<file path="src/rtl/capture_uart_tx.sv">
// capture_uart_tx: drains the capture FIFO and streams each 32-bit word, MSB byte first, over 8N1 UART.
// Define CAPTURE_SYNC_HEADER_EN to prefix every word with the sync byte 0xA5 (5-byte frames).
`timescale 1ns/1ps
module capture_uart_tx #(
    parameter int CLKS_PER_BIT = 217
) (
    input  logic        i_clk,
    input  logic        _mrst,
    input  logic        i_fifo_empty,
    input  logic [31:0] i_fifo_data,
    output logic        o_fifo_read,
    output logic        o_tx,
    output logic        o_busy
);
    localparam int CW = (CLKS_PER_BIT > 1) ? $clog2(CLKS_PER_BIT) : 1;
    localparam logic [CW-1:0] BAUD_LAST = CW'(CLKS_PER_BIT - 1);
`ifdef CAPTURE_SYNC_HEADER_EN
    localparam logic [2:0] IDX_LAST  = 3'd4;
    localparam logic [7:0] SYNC_BYTE = 8'hA5;
`else
    localparam logic [2:0] IDX_LAST  = 3'd3;
`endif

    typedef enum logic [2:0] {IDLE, READ, LATCH, START, DATA, STOP} state_t;

    state_t         state_reg;
    logic [CW-1:0]  baud_reg;
    logic [2:0]     bit_cnt_reg;
    logic [2:0]     byte_idx_reg;
    logic [31:0]    shift_reg;
    logic [7:0]     tx_byte_reg;

    always_ff @(posedge i_clk or negedge _mrst) begin
        if (!_mrst) begin
            state_reg    <= IDLE;
            baud_reg     <= '0;
            bit_cnt_reg  <= '0;
            byte_idx_reg <= '0;
            shift_reg    <= '0;
            tx_byte_reg  <= '0;
            o_fifo_read  <= 1'b0;
            o_tx         <= 1'b1;
            o_busy       <= 1'b0;
        end else begin
            case (state_reg)
                IDLE: begin
                    o_tx     <= 1'b1;
                    baud_reg <= '0;
                    if (!i_fifo_empty) begin
                        state_reg   <= READ;
                        o_fifo_read <= 1'b1;
                        o_busy      <= 1'b1;
                    end
                end
                READ: begin
                    o_fifo_read <= 1'b0;
                    state_reg   <= LATCH;
                end
                LATCH: begin
                    // FIFO q is valid now, one cycle after the rdreq pulse.
                    byte_idx_reg <= '0;
                    baud_reg     <= '0;
                    o_tx         <= 1'b0;
                    state_reg    <= START;
`ifdef CAPTURE_SYNC_HEADER_EN
                    shift_reg    <= i_fifo_data;
                    tx_byte_reg  <= SYNC_BYTE;
`else
                    shift_reg    <= {i_fifo_data[23:0], 8'h00};
                    tx_byte_reg  <= i_fifo_data[31:24];
`endif
                end
                START: begin
                    if (baud_reg == BAUD_LAST) begin
                        baud_reg    <= '0;
                        bit_cnt_reg <= '0;
                        o_tx        <= tx_byte_reg[0];
                        state_reg   <= DATA;
                    end else begin
                        baud_reg <= baud_reg + CW'(1);
                    end
                end
                DATA: begin
                    if (baud_reg == BAUD_LAST) begin
                        baud_reg <= '0;
                        if (bit_cnt_reg == 3'd7) begin
                            o_tx      <= 1'b1;
                            state_reg <= STOP;
                        end else begin
                            // Bit 0 is already on the line; shift so bit[1] is the next one.
                            o_tx        <= tx_byte_reg[1];
                            tx_byte_reg <= {1'b0, tx_byte_reg[7:1]};
                            bit_cnt_reg <= bit_cnt_reg + 3'd1;
                        end
                    end else begin
                        baud_reg <= baud_reg + CW'(1);
                    end
                end
                STOP: begin
                    if (baud_reg == BAUD_LAST) begin
                        baud_reg <= '0;
                        if (byte_idx_reg < IDX_LAST) begin
                            byte_idx_reg <= byte_idx_reg + 3'd1;
                            tx_byte_reg  <= shift_reg[31:24];
                            shift_reg    <= {shift_reg[23:0], 8'h00};
                            o_tx         <= 1'b0;
                            state_reg    <= START;
                        end else begin
                            o_busy    <= 1'b0;
                            state_reg <= IDLE;
                        end
                    end else begin
                        baud_reg <= baud_reg + CW'(1);
                    end
                end
                default: begin
                    state_reg   <= IDLE;
                    o_tx        <= 1'b1;
                    o_fifo_read <= 1'b0;
                    o_busy      <= 1'b0;
                end
            endcase
        end
    end
endmodule

</file>
<file path="config.mk">
export PLATFORM = asap7
export DESIGN_NAME = capture_uart_tx
export DESIGN_NICKNAME = d
export VERILOG_FILES = /design/src/rtl/capture_uart_tx.sv
export SDC_FILE = /design/constraint.sdc
export NUM_CORES = 1
export LEC_CHECK = 0
export ABC_AREA = 1
export BUFFER_PORTS_ARGS = -buffer_cell BUFx2_ASAP7_75t_R
export CORE_ASPECT_RATIO = 0.8
export CORE_MARGIN = 1
export CORE_UTILIZATION = 54
export CORNER = BC
export DETAILED_ROUTE_END_ITERATION = 6
export MAX_ROUTING_LAYER = M5
export PLACE_DENSITY = 0.75
export SETUP_SLACK_MARGIN = 30.0
export SKIP_LAST_GASP = 1
export SYNTH_ARGS = -nofsm -noshare
export SYNTH_HDL_FRONTEND = slang
export SYNTH_SLANG_ARGS = --single-unit
export TNS_END_PERCENT = 1
</file>
<file path="constraint.sdc">
# times in ps, capacitances in fF
create_clock -name i_clk -period 210 [get_ports i_clk]
set_input_delay 42 -clock i_clk [delete_from_list [all_inputs] [get_ports i_clk]]
set_output_delay 42 -clock i_clk [all_outputs]
set_load 2 [all_outputs]
</file>
<file path="asap7_excerpts/config.mk">
# Excerpt of asap7/config.mk
# A value set with ?= is a default, which the design's own settings replace.
export DONT_USE_CELLS          = *x1p*_ASAP7* *xp*_ASAP7*
export DONT_USE_CELLS          += SDF* ICG*
export MIN_ROUTING_LAYER       ?= M2
export MIN_CLK_ROUTING_LAYER   ?= M4
export MAX_ROUTING_LAYER       ?= M7
</file>
<file path="asap7_excerpts/tech.lef">
# Excerpt of asap7/lef/asap7_tech_1x_201209.lef
LAYER M2
  TYPE ROUTING ;
  DIRECTION HORIZONTAL ;
  WIDTH 0.018 ;
  PITCH 0.045 0.036 ;
END M2
LAYER M3
  TYPE ROUTING ;
  DIRECTION VERTICAL ;
  PITCH 0.036 ;
  WIDTH 0.018 ;
END M3
LAYER M4
  TYPE ROUTING ;
  DIRECTION HORIZONTAL ;
  PITCH 0.048 ;
  WIDTH 0.024 ;
END M4
LAYER M5
  TYPE ROUTING ;
  DIRECTION VERTICAL ;
  PITCH 0.048 ;
  WIDTH 0.024 ;
END M5
LAYER M6
  TYPE ROUTING ;
  DIRECTION HORIZONTAL ;
  PITCH 0.064 ;
  WIDTH 0.032 ;
END M6
LAYER M7
  TYPE ROUTING ;
  DIRECTION VERTICAL ;
  PITCH 0.064 ;
  WIDTH 0.032 ;
  TYPE ROUTING ;
  DIRECTION VERTICAL ;
END M7
# Excerpt of asap7/lef/asap7sc7p5t_28_R_1x_220121a.lef
SITE asap7sc7p5t
  CLASS CORE ;
  SIZE 0.054 BY 0.270 ;
END asap7sc7p5t
</file>
<file path="asap7_excerpts/setRC.tcl">
# Excerpt of asap7/setRC.tcl
# Resistance in kohm and capacitance in fF, per um of wire. Final timing uses extracted values instead.
set_layer_rc -layer M2 -resistance 4.62311E-02 -capacitance 1.84542E-01
set_layer_rc -layer M3 -resistance 3.63251E-02 -capacitance 1.53955E-01
set_layer_rc -layer M4 -resistance 2.03083E-02 -capacitance 1.89434E-01
set_layer_rc -layer M5 -resistance 1.93005E-02 -capacitance 1.71593E-01
set_layer_rc -layer M6 -resistance 1.18619E-02 -capacitance 1.76146E-01
set_layer_rc -layer M7 -resistance 1.25311E-02 -capacitance 1.47030E-01
set_wire_rc -signal -resistance 3.23151E-02 -capacitance 1.73323E-01
set_wire_rc -clock -resistance 5.13971E-02 -capacitance 1.44549E-01
</file>
<file path="asap7_excerpts/cells.lib">
/* Parts of the Liberty data used for synthesis and timing (excerpt, values as in the source). It
   holds, for a selection of cell families, the type with the most instances after synthesis (run
   1). It also covers part of the worst setup path after layout (run 1). Some of that path's arcs
   have their delay table, with only the index points near the path's slews and loads. Where several
   tables fit an arc's edges, the slowest sets its delay; tables that set no delay on this path are
   left out. Further tables are examples, with their first few index points only. Units and nominal
   conditions, the same in each file, are given once. Everything else is left out. */
/* asap7/lib/NLDM/asap7sc7p5t_AO_RVT_FF_nldm_211120.lib.gz */
library (asap7sc7p5t_AO_RVT_FF_nldm_211120) {
  delay_model : table_lookup;
  capacitive_load_unit (1,ff);
  leakage_power_unit : "1pW";
  time_unit : "1ps";
  voltage_unit : "1V";
  nom_temperature : 0;
  nom_voltage : 0.77;
  operating_conditions (PVT_0P77V_0C) {
    process : 1;
    temperature : 0;
    voltage : 0.77;
  }
  lu_table_template (delay_template_7x7_x1) {
    variable_1 : input_net_transition;
    variable_2 : total_output_net_capacitance;
  }
  cell (AO21x1_ASAP7_75t_R) {
    area : 0.08748;
    pin (Y) {
      direction : output;
      function : "(A1 * A2) + (B)";
      timing () {
        related_pin : "B";
        timing_sense : positive_unate;
        timing_type : combinational;
        when : "(!A1 * A2)";
        cell_fall (delay_template_7x7_x1) {
          index_1 ("10, 20");
          index_2 ("0.72, 1.44");
          values ( \
            "16.1007, 18.2854", \
            "18.1893, 20.3957" \
          );
        }
      }
    }
    pin (A1) {
      direction : input;
      capacitance : 0.620008;
    }
    pin (A2) {
      direction : input;
      capacitance : 0.634173;
    }
    pin (B) {
      direction : input;
      capacitance : 0.634463;
    }
  }
}
/* asap7/lib/NLDM/asap7sc7p5t_INVBUF_RVT_FF_nldm_220122.lib.gz */
library (asap7sc7p5t_INVBUF_RVT_FF_nldm_211120) {
  cell (INVx1_ASAP7_75t_R) {
    area : 0.04374;
    leakage_power () {
      value : 32.6162;
    }
    pin (Y) {
      direction : output;
      function : "!A";
    }
    pin (A) {
      direction : input;
      capacitance : 0.683716;
    }
  }
}
/* asap7/lib/NLDM/asap7sc7p5t_OA_RVT_FF_nldm_211120.lib.gz */
library (asap7sc7p5t_OA_RVT_FF_nldm_211120) {
  lu_table_template (delay_template_7x7_x1) {
    variable_1 : input_net_transition;
    variable_2 : total_output_net_capacitance;
  }
  cell (OAI21x1_ASAP7_75t_R) {
    area : 0.11664;
    leakage_power () {
      value : 91.5746;
    }
    pin (Y) {
      direction : output;
      function : "(!A1 * !A2) + (!B)";
      timing () {
        related_pin : "A1";
        timing_sense : negative_unate;
        timing_type : combinational;
        cell_rise (delay_template_7x7_x1) {
          index_1 ("10, 20");
          index_2 ("0.72, 1.44");
          values ( \
            "9.12952, 11.0154", \
            "11.6419, 13.9745" \
          );
        }
      }
    }
    pin (A1) {
      direction : input;
      capacitance : 1.23921;
    }
    pin (A2) {
      direction : input;
      capacitance : 1.07892;
    }
    pin (B) {
      direction : input;
      capacitance : 1.37889;
    }
  }
}
/* asap7/lib/NLDM/asap7sc7p5t_SIMPLE_RVT_FF_nldm_211120.lib.gz */
library (asap7sc7p5t_SIMPLE_RVT_FF_nldm_250407) {
  lu_table_template (delay_template_7x7) {
    variable_1 : input_net_transition;
    variable_2 : total_output_net_capacitance;
  }
  cell (NAND2x1_ASAP7_75t_R) {
    area : 0.08748;
    cell_leakage_power : 73.0228;
    leakage_power () {
      value : 73.0228;
    }
    pin (Y) {
      direction : output;
      function : "(!A) + (!B)";
    }
    pin (A) {
      direction : input;
      capacitance : 1.07898;
    }
    pin (B) {
      direction : input;
      capacitance : 1.08055;
    }
  }
  cell (NOR2x1_ASAP7_75t_R) {
    area : 0.08748;
    cell_leakage_power : 45.8729;
    leakage_power () {
      value : 45.8729;
    }
    pin (Y) {
      direction : output;
      function : "(!A * !B)";
    }
    pin (A) {
      direction : input;
      capacitance : 1.08944;
    }
    pin (B) {
      direction : input;
      capacitance : 1.10419;
    }
  }
  cell (NOR3x2_ASAP7_75t_R) {
    area : 0.2916;
    pin (Y) {
      direction : output;
      function : "(!A * !B * !C)";
      timing () {
        related_pin : "A";
        timing_sense : negative_unate;
        timing_type : combinational;
        cell_rise (delay_template_7x7) {
          index_1 ("5, 10");
          index_2 ("2.88, 5.76, 11.52");
          values ( \
            "8.81304, 12.7202, 20.3401", \
            "10.1758, 14.1009, 21.7628" \
          );
        }
      }
    }
    pin (A) {
      direction : input;
      capacitance : 2.90047;
    }
    pin (B) {
      direction : input;
      capacitance : 2.83544;
    }
    pin (C) {
      direction : input;
      capacitance : 2.63188;
    }
  }
}
/* asap7/lib/NLDM/asap7sc7p5t_SEQ_RVT_FF_nldm_220123.lib */
library (asap7sc7p5t_SEQ_RVT_FF_nldm_220123) {
  lu_table_template (delay_template_7x7) {
    variable_1 : input_net_transition;
    variable_2 : total_output_net_capacitance;
  }
  power_lut_template (passive_power_template_7x1) {
    variable_1 : input_transition_time;
  }
  cell (DFFASRHQNx1_ASAP7_75t_R) {
    area : 0.37908;
    leakage_power () {
      value : 190.671;
    }
    pin (QN) {
      direction : output;
      function : "IQN";
      timing () {
        related_pin : "CLK";
        timing_sense : non_unate;
        timing_type : rising_edge;
        cell_fall (delay_template_7x7) {
          index_1 ("10, 20, 40");
          index_2 ("2.88, 5.76, 11.52");
          values ( \
            "48.2945, 57.9249, 73.4601", \
            "51.0991, 60.73, 76.2625", \
            "55.2367, 64.8754, 80.4174" \
          );
        }
      }
    }
    pin (CLK) {
      direction : input;
      capacitance : 0.503152;
      internal_power () {
        when : "(!D * !RESETN * !SETN * !QN)";
        rise_power (passive_power_template_7x1) {
          index_1 ("5, 10");
          values ( \
            "0.3345, 0.32966" \
          );
        }
      }
    }
    pin (D) {
      direction : input;
      capacitance : 0.623429;
    }
    pin (RESETN) {
      direction : input;
      capacitance : 0.802909;
    }
    pin (SETN) {
      direction : input;
      capacitance : 1.16446;
    }
    ff (IQN,IQNN) {
      clear : "!SETN";
      clocked_on : "CLK";
      next_state : "!D";
      preset : "!RESETN";
    }
  }
}
</file>
**Cells and area after synthesis (run 1), for the excerpt's cell types**

Cells by type:

| library cell | number | area (µm²) |
|---|---|---|
| OAI21x1 | 62 | 7.232 |
| NAND2x1 | 59 | 5.161 |
| INVx1 | 57 | 2.493 |
| DFFASRHQNx1 | 52 | 19.712 |
| NOR2x1 | 42 | 3.674 |
| AO21x1 | 18 | 1.575 |
| NOR3x2 | 1 | 0.292 |
| types not in the excerpt (26) | 84 | 10.366 |
| all cells | 375 | 50.505 |

**Cell delays on the worst setup path of the routed design (run 1)**

Loads are pin plus wire capacitance. Wire resistance can move a delay away from a plain table lookup.

- Path type: flip-flop to flip-flop
- Launch clock arrival: 42.3 ps

Arcs:

| library cell | arc | edge in and out | input wire delay (ps) | input transition (ps) | fanout | load capacitance (fF) | cell delay (ps) |
|---|---|---|---|---|---|---|---|
| DFFASRHQNx1 | CLK->QN | rise->fall | 0.0 | 21.3 | 3 | 3.68 | 53.9 |
| BUFx3 | A->Y | fall->fall | 0.2 | 31.7 | 1 | 3.14 | 21.4 |
| NOR3x2 | A->Y | fall->rise | 0.3 | 9.6 | 5 | 8.05 | 16.6 |
| BUFx10 | A->Y | rise->rise | 1.3 | 31.7 | 34 | 33.90 | 27.5 |
| NOR2x1 | B->Y | rise->fall | 11.6 | 45.9 | 1 | 1.20 | 13.9 |
| AO21x1 | B->Y | fall->fall | 0.2 | 16.1 | 1 | 1.30 | 19.1 |
| OAI21x1 | A1->Y | fall->rise | 0.1 | 10.4 | 1 | 0.73 | 9.2 |

- Data arrival time: 217.6 ps
- Required time: 241.1 ps
- Setup slack: 23.5 ps

==> results of run 1 <==
power breakdown:
group / leakage [uW] / internal (uW) / switching [uW] / total, uW
Combinational: 0.0235 / 521 / 879 / 1400
Clock: 0.000641 / 88.2 / 123 / 211
Sequential: 0.00574 / 540 / 83.9 / 624
Total: 0.0299 / 1150 / 1090 / 2240
routing by layer:
layer / track usage, % / routed length (um)
M5: 1.98 / 23
M3: 16.3 / 429
M6: - / 0
M2: 21.3 / 374
M4: 2.07 / 70
M7: - / 0
metrics by stage:
stage	power [uW]	instance area [um2]	setup TNS, ps
finish	2240	60.8	0
global route	2320	60.8	0
CTS	2230	60.7	0
detailed placement	1910	57.8	0
global placement	1900	57.8	0
floorplan	1760	52.8	-10.9
final timing paths:
kind / from / to / slack, ps / cells past startpoint
max: state_reg[2] / shift_reg[31] / 24 / 6
min: _mrst / baud_reg[7] / 8 / 1
max reg2reg: state_reg[2] / shift_reg[31] / 24 / 6
min reg2reg: shift_reg[8] / shift_reg[8] / 38 / 1
max in group asynchronous: _mrst / shift_reg[17] / 145 / 2
min in group i_clk: i_fifo_data[0] / shift_reg[8] / 8 / 3
placed cells by master (no fill, tap or decap), types with 2 or more instances in the layout:
cell / netlist / layout
OAI21x1: 62 / 62
NAND2x1: 59 / 56
INVx1: 57 / 52
DFFASRHQNx1: 52 / 52
TIEHIx1: 1 / 52
NOR2x1: 42 / 41
BUFx2: 8 / 38
BUFx3: 1 / 28
AOI21x1: 19 / 19
AO21x1: 18 / 18
NAND3x1: 13 / 11
XOR2x2: 8 / 8
BUFx6f: 1 / 6
INVx3: 3 / 5
INVx2: 1 / 5
BUFx4: 0 / 5
NAND2x2: 1 / 4
AND2x2: 4 / 4
OAI22x1: 4 / 4
OR2x2: 2 / 2
NOR2x2: 1 / 2
NAND3x2: 0 / 2
AO32x1: 2 / 2
AND3x1: 2 / 2
AO22x1: 2 / 2
AOI22x1: 2 / 2
cells by family (layout without fill, tap and decap cells):
group | count (synthesis) | after routing | share of synthesized area (%)
XOR/XNOR | 8 | 8 | 2.54
AND/OR/NAND/NOR | 129 | 129 | 25.0
flip-flops | 52 | 52 | 39.0
AO/OA/AOI/OAI | 110 | 110 | 24.7
buffers and inverters | 75 | 143 | 8.57
other | 1 | 52 | 0.0866
what timing repair did:
item | in CTS | in global routing
gates cloned | 1 | 0
resized for setup | 20 | 1
pin swaps | 7 | 0
setup endpoints to repair | 49 | 42
setup buffers | 14 | 1
worst register-to-register path, delay by kind of cell (launching register included):
kind,cells,stage delay (ps)
flip-flops,1,54
AND/OR/NAND/NOR,2,42
AO/OA/AOI/OAI,2,29
buffers and inverters,2,50
cell type report:
| cell class | count | area, um2 | area share [%] |
|---|---|---|---|
| Multi-Input combinational cell | 247 | 26.9 | 44.3 |
| Sequential cell | 52 | 19.7 | 32.4 |
| Timing Repair Buffer | 72 | 6.23 | 10.2 |
| Inverter | 62 | 2.96 | 4.87 |
| Tie cell | 52 | 2.27 | 3.74 |
| Tap cell | 62 | 1.81 | 2.97 |
| Clock buffer | 7 | 0.758 | 1.25 |
| Clock inverter | 1 | 0.0875 | 0.144 |
| Timing Repair inverter | 1 | 0.0729 | 0.120 |
==> results.toml, run 1 <==
[critical_path]
cp_slowest_stage_delay_ps = 54
start_kind = "flop"
cp.required_ps = 241
cpLargestDelayFamily = "flip-flops"
cp-end-kind = "flop"
path_buf_inv = 2
crit_fanout = 34
critical_path_arrival_ps = 218
crit_chain = "BUFx3, NOR3x2, BUFx10, NOR2x1, AO21x1, OAI21x1"
cp_slowest_cell = "DFFASRHQNx1"
crit_type = "reg2reg"

[route]
dr.pass1.iters = 2
vias = 3489
first_iter_violations = 124
antenna_left = 0
route.detailed.drc = 0
avgRoutedWirePerCell_um = 1.62
via_per_inst = 6.28
postRouteWirelength_um = 898

[finish]
drive_gt1_share_pct = 23.5
nFillCells = 463
n_antenna_cell = 0
syn2layout_area_growth_pct = 20.4
utilization_pct = 67.6
instances_no_fill = 556
finalNetCount = 528
largest_reg_flops = 24

[timing]
setup_viol = 0
fmax_ghz = 5.36
finClkSkew_ps = 3.51
finalMaxSlewViolations = 0
rsz0062_at_grt = "yes"
period_minus_slack_ps = 186
slew_headroom_pct = 67.3
worst-slew-pin-transition_ps = 105
finalHoldViolCount = 0
finalCritPeriodShare_pct = 88.8
whs_ps = 8.10
setup_slack_ps = 23.5

[placed_design]
io_buffers = 37
dp_cells = 532
gp_congestion = 0.632
place_ws_ps = 3.34
dp_hpwl_um = 678

[die]
io_pins = 38
die_w_um = 12.8
dieArea_um2 = 136
core_area_um2 = 89.9
row_count = 31
start_util_pct = 56.2
die_y_um = 10.7

[job]
drv_cap = 0

[pwr]
power_leakage_uw = 0.0299
cellPowerDensity_nw_per_um2 = 36800
ir_drop_v = 0.0183

[clocking]
numCtsBuffers = 5
cts_tree = "built"
cts.clk_slew.worst_paths_ps = 22
cts_hold_buf = 0
cts_root_buf = "BUFx4"
cts.sinks = 52
clk_latency_ps = 44
cts.path.max_buffers = 2
cts.htree.levels = 2

[synthesis]
yosysMostFrequentCell = "OAI21x1"
ys_ff_latch = 52
synth_area_leaders = "DFFASRHQNx1, OAI21x1, NAND2x1"
netlist.area_leader.share_pct = 39.0
async_reset_ff_share_pct = 100
yosysTopAreaCell = "DFFASRHQNx1"
synthCells = 375
ys.flop_type = "DFFASRHQNx1"
avgSynthCellArea_um2 = 0.135
ys_types = 33
ys_seq_area_share_pct = 39.0
synth.cell_area_um2 = 50.5
yosysWarnings = 1
synthTopCellsByCount = "OAI21x1, NAND2x1, INVx1, DFFASRHQNx1, NOR2x1"

[global_routing]
grt_pass1_vias = 3286
grt_pass1_wl_mm = 1.52
grt_max_degree = 35
grt.total_usage_pct = 11.1
grt.overflow.total = 0

[outcome]
status = "finished clean"

[min_path]
hold_class = "in2async"
Power figures use the tool's default switching activity.
==> run 2, diff against run 1 <==
--- a/config.mk
+++ b/config.mk
@@ -7,9 +7,11 @@
 export LEC_CHECK = 0
 export ABC_AREA = 1
 export BUFFER_PORTS_ARGS = -buffer_cell BUFx2_ASAP7_75t_R
+export CELL_PAD_IN_SITES_DETAIL_PLACEMENT = 0
+export CELL_PAD_IN_SITES_GLOBAL_PLACEMENT = 1
 export CORE_ASPECT_RATIO = 0.8
 export CORE_MARGIN = 1
-export CORE_UTILIZATION = 54
+export CORE_UTILIZATION = 43
 export CORNER = BC
 export DETAILED_ROUTE_END_ITERATION = 6
 export MAX_ROUTING_LAYER = M5
==> run 2 against run 1 <==
  * Non-clock buffer count decreased by 7
  * Flip-flop and latch count unchanged
  * Utilization decreased by 15 points
  * Wire length increased by 1.8%
  * Setup slack got worse by 8.3 ps
  * Clock power increased by 4%
  * Register-to-register slack got worse by 8 ps
  * Count of clock-buffer cells in the layout unchanged
  * Sequential power about the same
  * Largest cell class unchanged
  * Highest routed layer unchanged
==> results.toml, run 2 (synthesis results as in run 1) <==
[timing]
whs_ps = 3.31
finalHoldViolCount = 0
finClkSkew_ps = 3.21
fin_tns_setup_ps = 0
finalCritPeriodShare_pct = 92.8
fmax_ghz = 5.13
finalMaxSlewViolations = 0
slew_headroom_pct = 72.0
rsz0062_at_grt = "yes"
setup_viol = 0
worst-slew-pin-transition_ps = 89.7
period_minus_slack_ps = 195

[critical_path]
cp-end-kind = "flop"
cp_slowest_stage_delay_ps = 55
crit_start = "state_reg[1]"
cp.depth = 6
r2r_setup_slack_ps = 15
reg2regPathDepth = 6
start_kind = "flop"
worst_r2r_endpoint = "shift_reg[18]"
path_buf_inv = 2
crit_type = "reg2reg"
critical_path_arrival_ps = 226
crit_path_end = "shift_reg[18]"
reg2reg_from = "state_reg[1]"
cp_slowest_cell = "DFFASRHQNx1"
cp.required_ps = 241
crit_chain = "INVx2, NOR3x2, BUFx10, NOR2x1, AO21x1, OAI21x1"
cpLargestDelayFamily = "flip-flops"
crit_fanout = 34

[outcome]
status = "finished clean"

[finish]
most-common-layout-cells = "OAI21x1, NAND2x1, INVx1"
drive_gt1_share_pct = 20.9
final_cell_area_um2 = 60.3
syn2layout_area_growth_pct = 19.3
utilization_pct = 53.0
finalNetCount = 521
largest_reg_flops = 24
n_antenna_cell = 0
mostFrequentLayoutCell = "OAI21x1"

[global_routing]
grt.total_usage_pct = 9.30
m3_usage_pct = 13.4
grt.overflow.total = 0
grtUsagem2_pct = 17.9
grt_pass1_vias = 3190
grt_pass1_wl_mm = 1.51
grt_use_m4_pct = 2.04
grt.busiest_layer = "M2"
grt_max_degree = 35

[placed_design]
io_buffers = 37
dp_hpwl_um = 686
placed_area_um2 = 58.0
gp_congestion = 0.591

[clocking]
cts_tree = "built"
cts_root_buf = "BUFx4"
cts.clk_slew.worst_paths_ps = 22
cts_hold_buf = 0
clk_latency_ps = 45
cts.path.max_buffers = 2
numCtsBuffers = 5
cts.htree.levels = 2
cts.sinks = 52

[pwr]
power_leakage_uw = 0.0292
power_uw = 2200
ir_drop_v = 0.00802
cellPowerDensity_nw_per_um2 = 36500

[route]
first_iter_violations = 52
via_per_inst = 6.15
postRouteWirelength_um = 914
antenna_left = 0
dr.pass1.iters = 3
vias = 3425
route.detailed.drc = 0
avgRoutedWirePerCell_um = 1.64

[die]
core_area_um2 = 114
dieArea_um2 = 165
row_count = 35
die_y_um = 11.7
die_w_um = 14.1
start_util_pct = 44.4
io_pins = 38

[job]
drv_cap = 0

[min_path]
hold_class = "in2async"
## run 2: changes by cell type in the layout (fill, tap and decap cells not counted), sizes merged
cell / change
BUF: -7
## run 2: report_power, final
| part | total (uW) | internal (uW) | switching, uW |
|---|---|---|---|
| sequential | 622 | 540 | 81.7 |
| combinational | 1360 | 503 | 857 |
| clock | 220 | 98.3 | 122 |
## run 2: cell type report
class | count | area [um2]
sequential | 52 | 19.7
multi-input combinational | 247 | 26.5
fill | 616 | 53.5
timing repair buffer | 65 | 5.82
clock inverter | 1 | 0.0729
inverter | 62 | 2.92
tie | 52 | 2.27
clock buffer | 7 | 0.816
tap | 70 | 2.04
timing repair inverter | 1 | 0.0729
## run 2: worst min path at each step
stage | startpoint | to | slack (ps) | cells after the start
after global placement | shift_reg[10] | shift_reg[10] | 38 | 1
after global routing | _mrst | baud_reg[4] | 5 | 1
final | _mrst | baud_reg[4] | 3 | 1
after floorplan | _mrst | o_tx | 16 | 0
after CTS | _mrst | baud_reg[4] | 5 | 1
after detailed placement | shift_reg[9] | shift_reg[9] | 38 | 1
## run 2: what timing repair did
action	CTS	global route
gates resized for setup	6	1
setup endpoints to repair	49	48
setup buffers	9	1
gates cloned	1	0
pin swaps	5	2
## run 2: per-layer routing
metal | routed length (um) | up-vias
M1 | - | 1360
M3 | 428 | 143
M5 | 24 | 0
M6 | 0 | 0
M7 | 0 | -
M4 | 65 | 27
M2 | 395 | 1895
## run 2: per-stage QoR
step           instances  setup WS (ps)
3_3_place_gp         538           2.48
6_report             557           15.2
4_1_cts              556           15.0
3_5_place_dp         538           2.99
2_1_floorplan        426          -1.14
5_1_grt              557           9.28
==> run 3, diff against run 2 <==
--- a/config.mk
+++ b/config.mk
@@ -5,7 +5,7 @@
 export SDC_FILE = /design/constraint.sdc
 export NUM_CORES = 1
 export LEC_CHECK = 0
-export ABC_AREA = 1
+export ABC_AREA = 0
 export BUFFER_PORTS_ARGS = -buffer_cell BUFx2_ASAP7_75t_R
 export CELL_PAD_IN_SITES_DETAIL_PLACEMENT = 0
 export CELL_PAD_IN_SITES_GLOBAL_PLACEMENT = 1
==> run 3 against run 2 <==
  * Global-route usage increased by 0.26 points
  * Register-to-register slack about the same
  * Utilization increased by 0.12 points
  * Critical path type unchanged
==> results.toml, run 3 <==
[clocking]
cts_hold_buf = 0
numCtsBuffers = 5
clk_latency_ps = 45
cts_root_buf = "BUFx4"
cts.path.max_buffers = 2
cts_tree = "built"
cts.htree.levels = 2
cts.clk_slew.worst_paths_ps = 22
cts.sinks = 52

[global_routing]
grt.overflow.total = 0
grt_pass1_wl_mm = 1.39
grt_max_degree = 36
grt.total_usage_pct = 9.56
grt_pass1_vias = 2791

[pwr]
sw_frac_of_total_pct = 40.6
seq_power_share_pct = 33.9
p_comb_share_pct = 54.8
internal_power_uw = 1160
power_leakage_uw = 0.0254
clockPowerShare_pct = 11.3
cellPowerDensity_nw_per_um2 = 36800
power_uw = 1950
ir_drop_v = 0.0130
power_switching_uw = 792

[route]
antenna_left = 0
avgRoutedWirePerCell_um = 1.83
dr.pass1.iters = 4
vias = 3165
via_per_inst = 6.72
route.detailed.drc = 0
postRouteWirelength_um = 863
first_iter_violations = 74

[synthesis]
ys_types = 30
yosysTopAreaCell = "DFFASRHQNx1"
ys.flop_type = "DFFASRHQNx1"
synthTopCellsByCount = "DFFASRHQNx1, INVx1, OA21x2, NOR2x1, NAND2x1"
synth_area_leaders = "DFFASRHQNx1, OA21x2, AO221x1"
yosysWarnings = 1
ys_seq_area_share_pct = 45.0
async_reset_ff_share_pct = 100
netlist.area_leader.share_pct = 45.0
avgSynthCellArea_um2 = 0.146
synthCells = 299
yosysMostFrequentCell = "DFFASRHQNx1"
synth.cell_area_um2 = 43.8
ys_ff_latch = 52

[finish]
largest_reg_flops = 24
drive_gt1_share_pct = 32.6
syn2layout_area_growth_pct = 21.4
n_antenna_cell = 0
final_cell_area_um2 = 53.1
finalNetCount = 439
most-common-layout-cells = "DFFASRHQNx1, TIEHIx1, INVx1, BUFx2, OA21x2"

[critical_path]
worst_r2r_endpoint = "shift_reg[23]"
critical_path_arrival_ps = 227
start_kind = "flop"
cp-end-kind = "flop"
crit_type = "reg2reg"
cp.required_ps = 241
reg2regPathDepth = 6
reg2reg_from = "state_reg[1]"
r2r_setup_slack_ps = 14
crit_fanout = 8

[placed_design]
gp_congestion = 0.559
dp_hpwl_um = 628
placed_area_um2 = 51.1
place_ws_ps = 5.26
io_buffers = 37

[die]
start_util_pct = 43.7
row_count = 33
die_w_um = 13.3
io_pins = 38
dieArea_um2 = 146
die_y_um = 11.0
core_area_um2 = 100

[timing]
fmax_ghz = 5.11
finClkSkew_ps = 3.06
finalMaxSlewViolations = 0
finalHoldViolCount = 0
setup_viol = 0
rsz0062_at_grt = "yes"
finalCritPeriodShare_pct = 93.1
slew_headroom_pct = 77.0
fin_tns_setup_ps = 0
period_minus_slack_ps = 196
setup_slack_ps = 14.5
worst-slew-pin-transition_ps = 73.5

[outcome]
status = "finished clean"

[job]
drv_cap = 0

[min_path]
hold_class = "in2async"
run 3: final cells by class:
type                            instances  area (um2)
Fill cell                             552        47.0
Multi-Input combinational cell        187        21.0
Sequential cell                        52        19.7
Timing Repair Buffer                   64        5.38
Tie cell                               52        2.27
Tap cell                               66        1.92
Inverter                               42        1.91
Clock buffer                            6       0.744
Clock inverter                          2       0.160
run 3: power groups by stage:
stage	registers, uW	clock network [uW]	logic, uW
floorplan	672	0	900
global placement	674	0	1020
detailed placement	676	0	1030
CTS	664	223	1050
global route	672	234	1120
finish	663	220	1070
run 3: kinds of logic after synthesis:
kind of cell	share of synthesized area [%]
AO/OA/AOI/OAI	31.9
AND/OR/NAND/NOR	14.8
buffers and inverters	7.76
flip-flops	45.0
XOR/XNOR	0.366
other	0.0999
run 3: critical path: stages (launching register included):
cell	delay (ps)
DFFASRHQNx1	56
INVx2	9
OR3x1	26
OR4x2	38
BUFx3	18
NAND2x2	14
OA21x2	21
run 3: timing repair:
| action | in CTS | in global routing |
|---|---|---|
| endpoints found under the setup margin | 50 | 50 |
| gates cloned | 1 | 0 |
| pin swaps | 3 | 4 |
| gates resized for setup | 8 | 5 |
| setup buffers | 3 | 3 |
run 3: worst max path at each step:
| stage | startpoint | cells after the start | end |
|---|---|---|---|
| global route | state_reg[1] | 6 | shift_reg[23] |
| floorplan | state_reg[0] | 7 | shift_reg[25] |
| CTS | baud_reg[1] | 6 | shift_reg[23] |
| finish | state_reg[1] | 6 | shift_reg[23] |
| detailed placement | state_reg[2] | 5 | baud_reg[6] |
| global placement | state_reg[2] | 5 | baud_reg[7] |
run 3: metal layers:
metal,up-vias,global-route usage [%],routed length (um)
M5,0,2.21,26
M4,29,1.83,56
M1,1222,-,-
M7,-,-,0
M2,1766,20.0,394
M6,0,-,0
M3,148,12.3,387
run 3: stage by stage:
stage	hold slack (ps)	cells	util, %
after floorplan	16.2	350	-
after global placement	38.5	456	51.0
after detailed placement	38.7	456	51.0
after CTS	5.25	468	52.5
after global routing	4.89	471	53.1
final	5.47	471	53.1
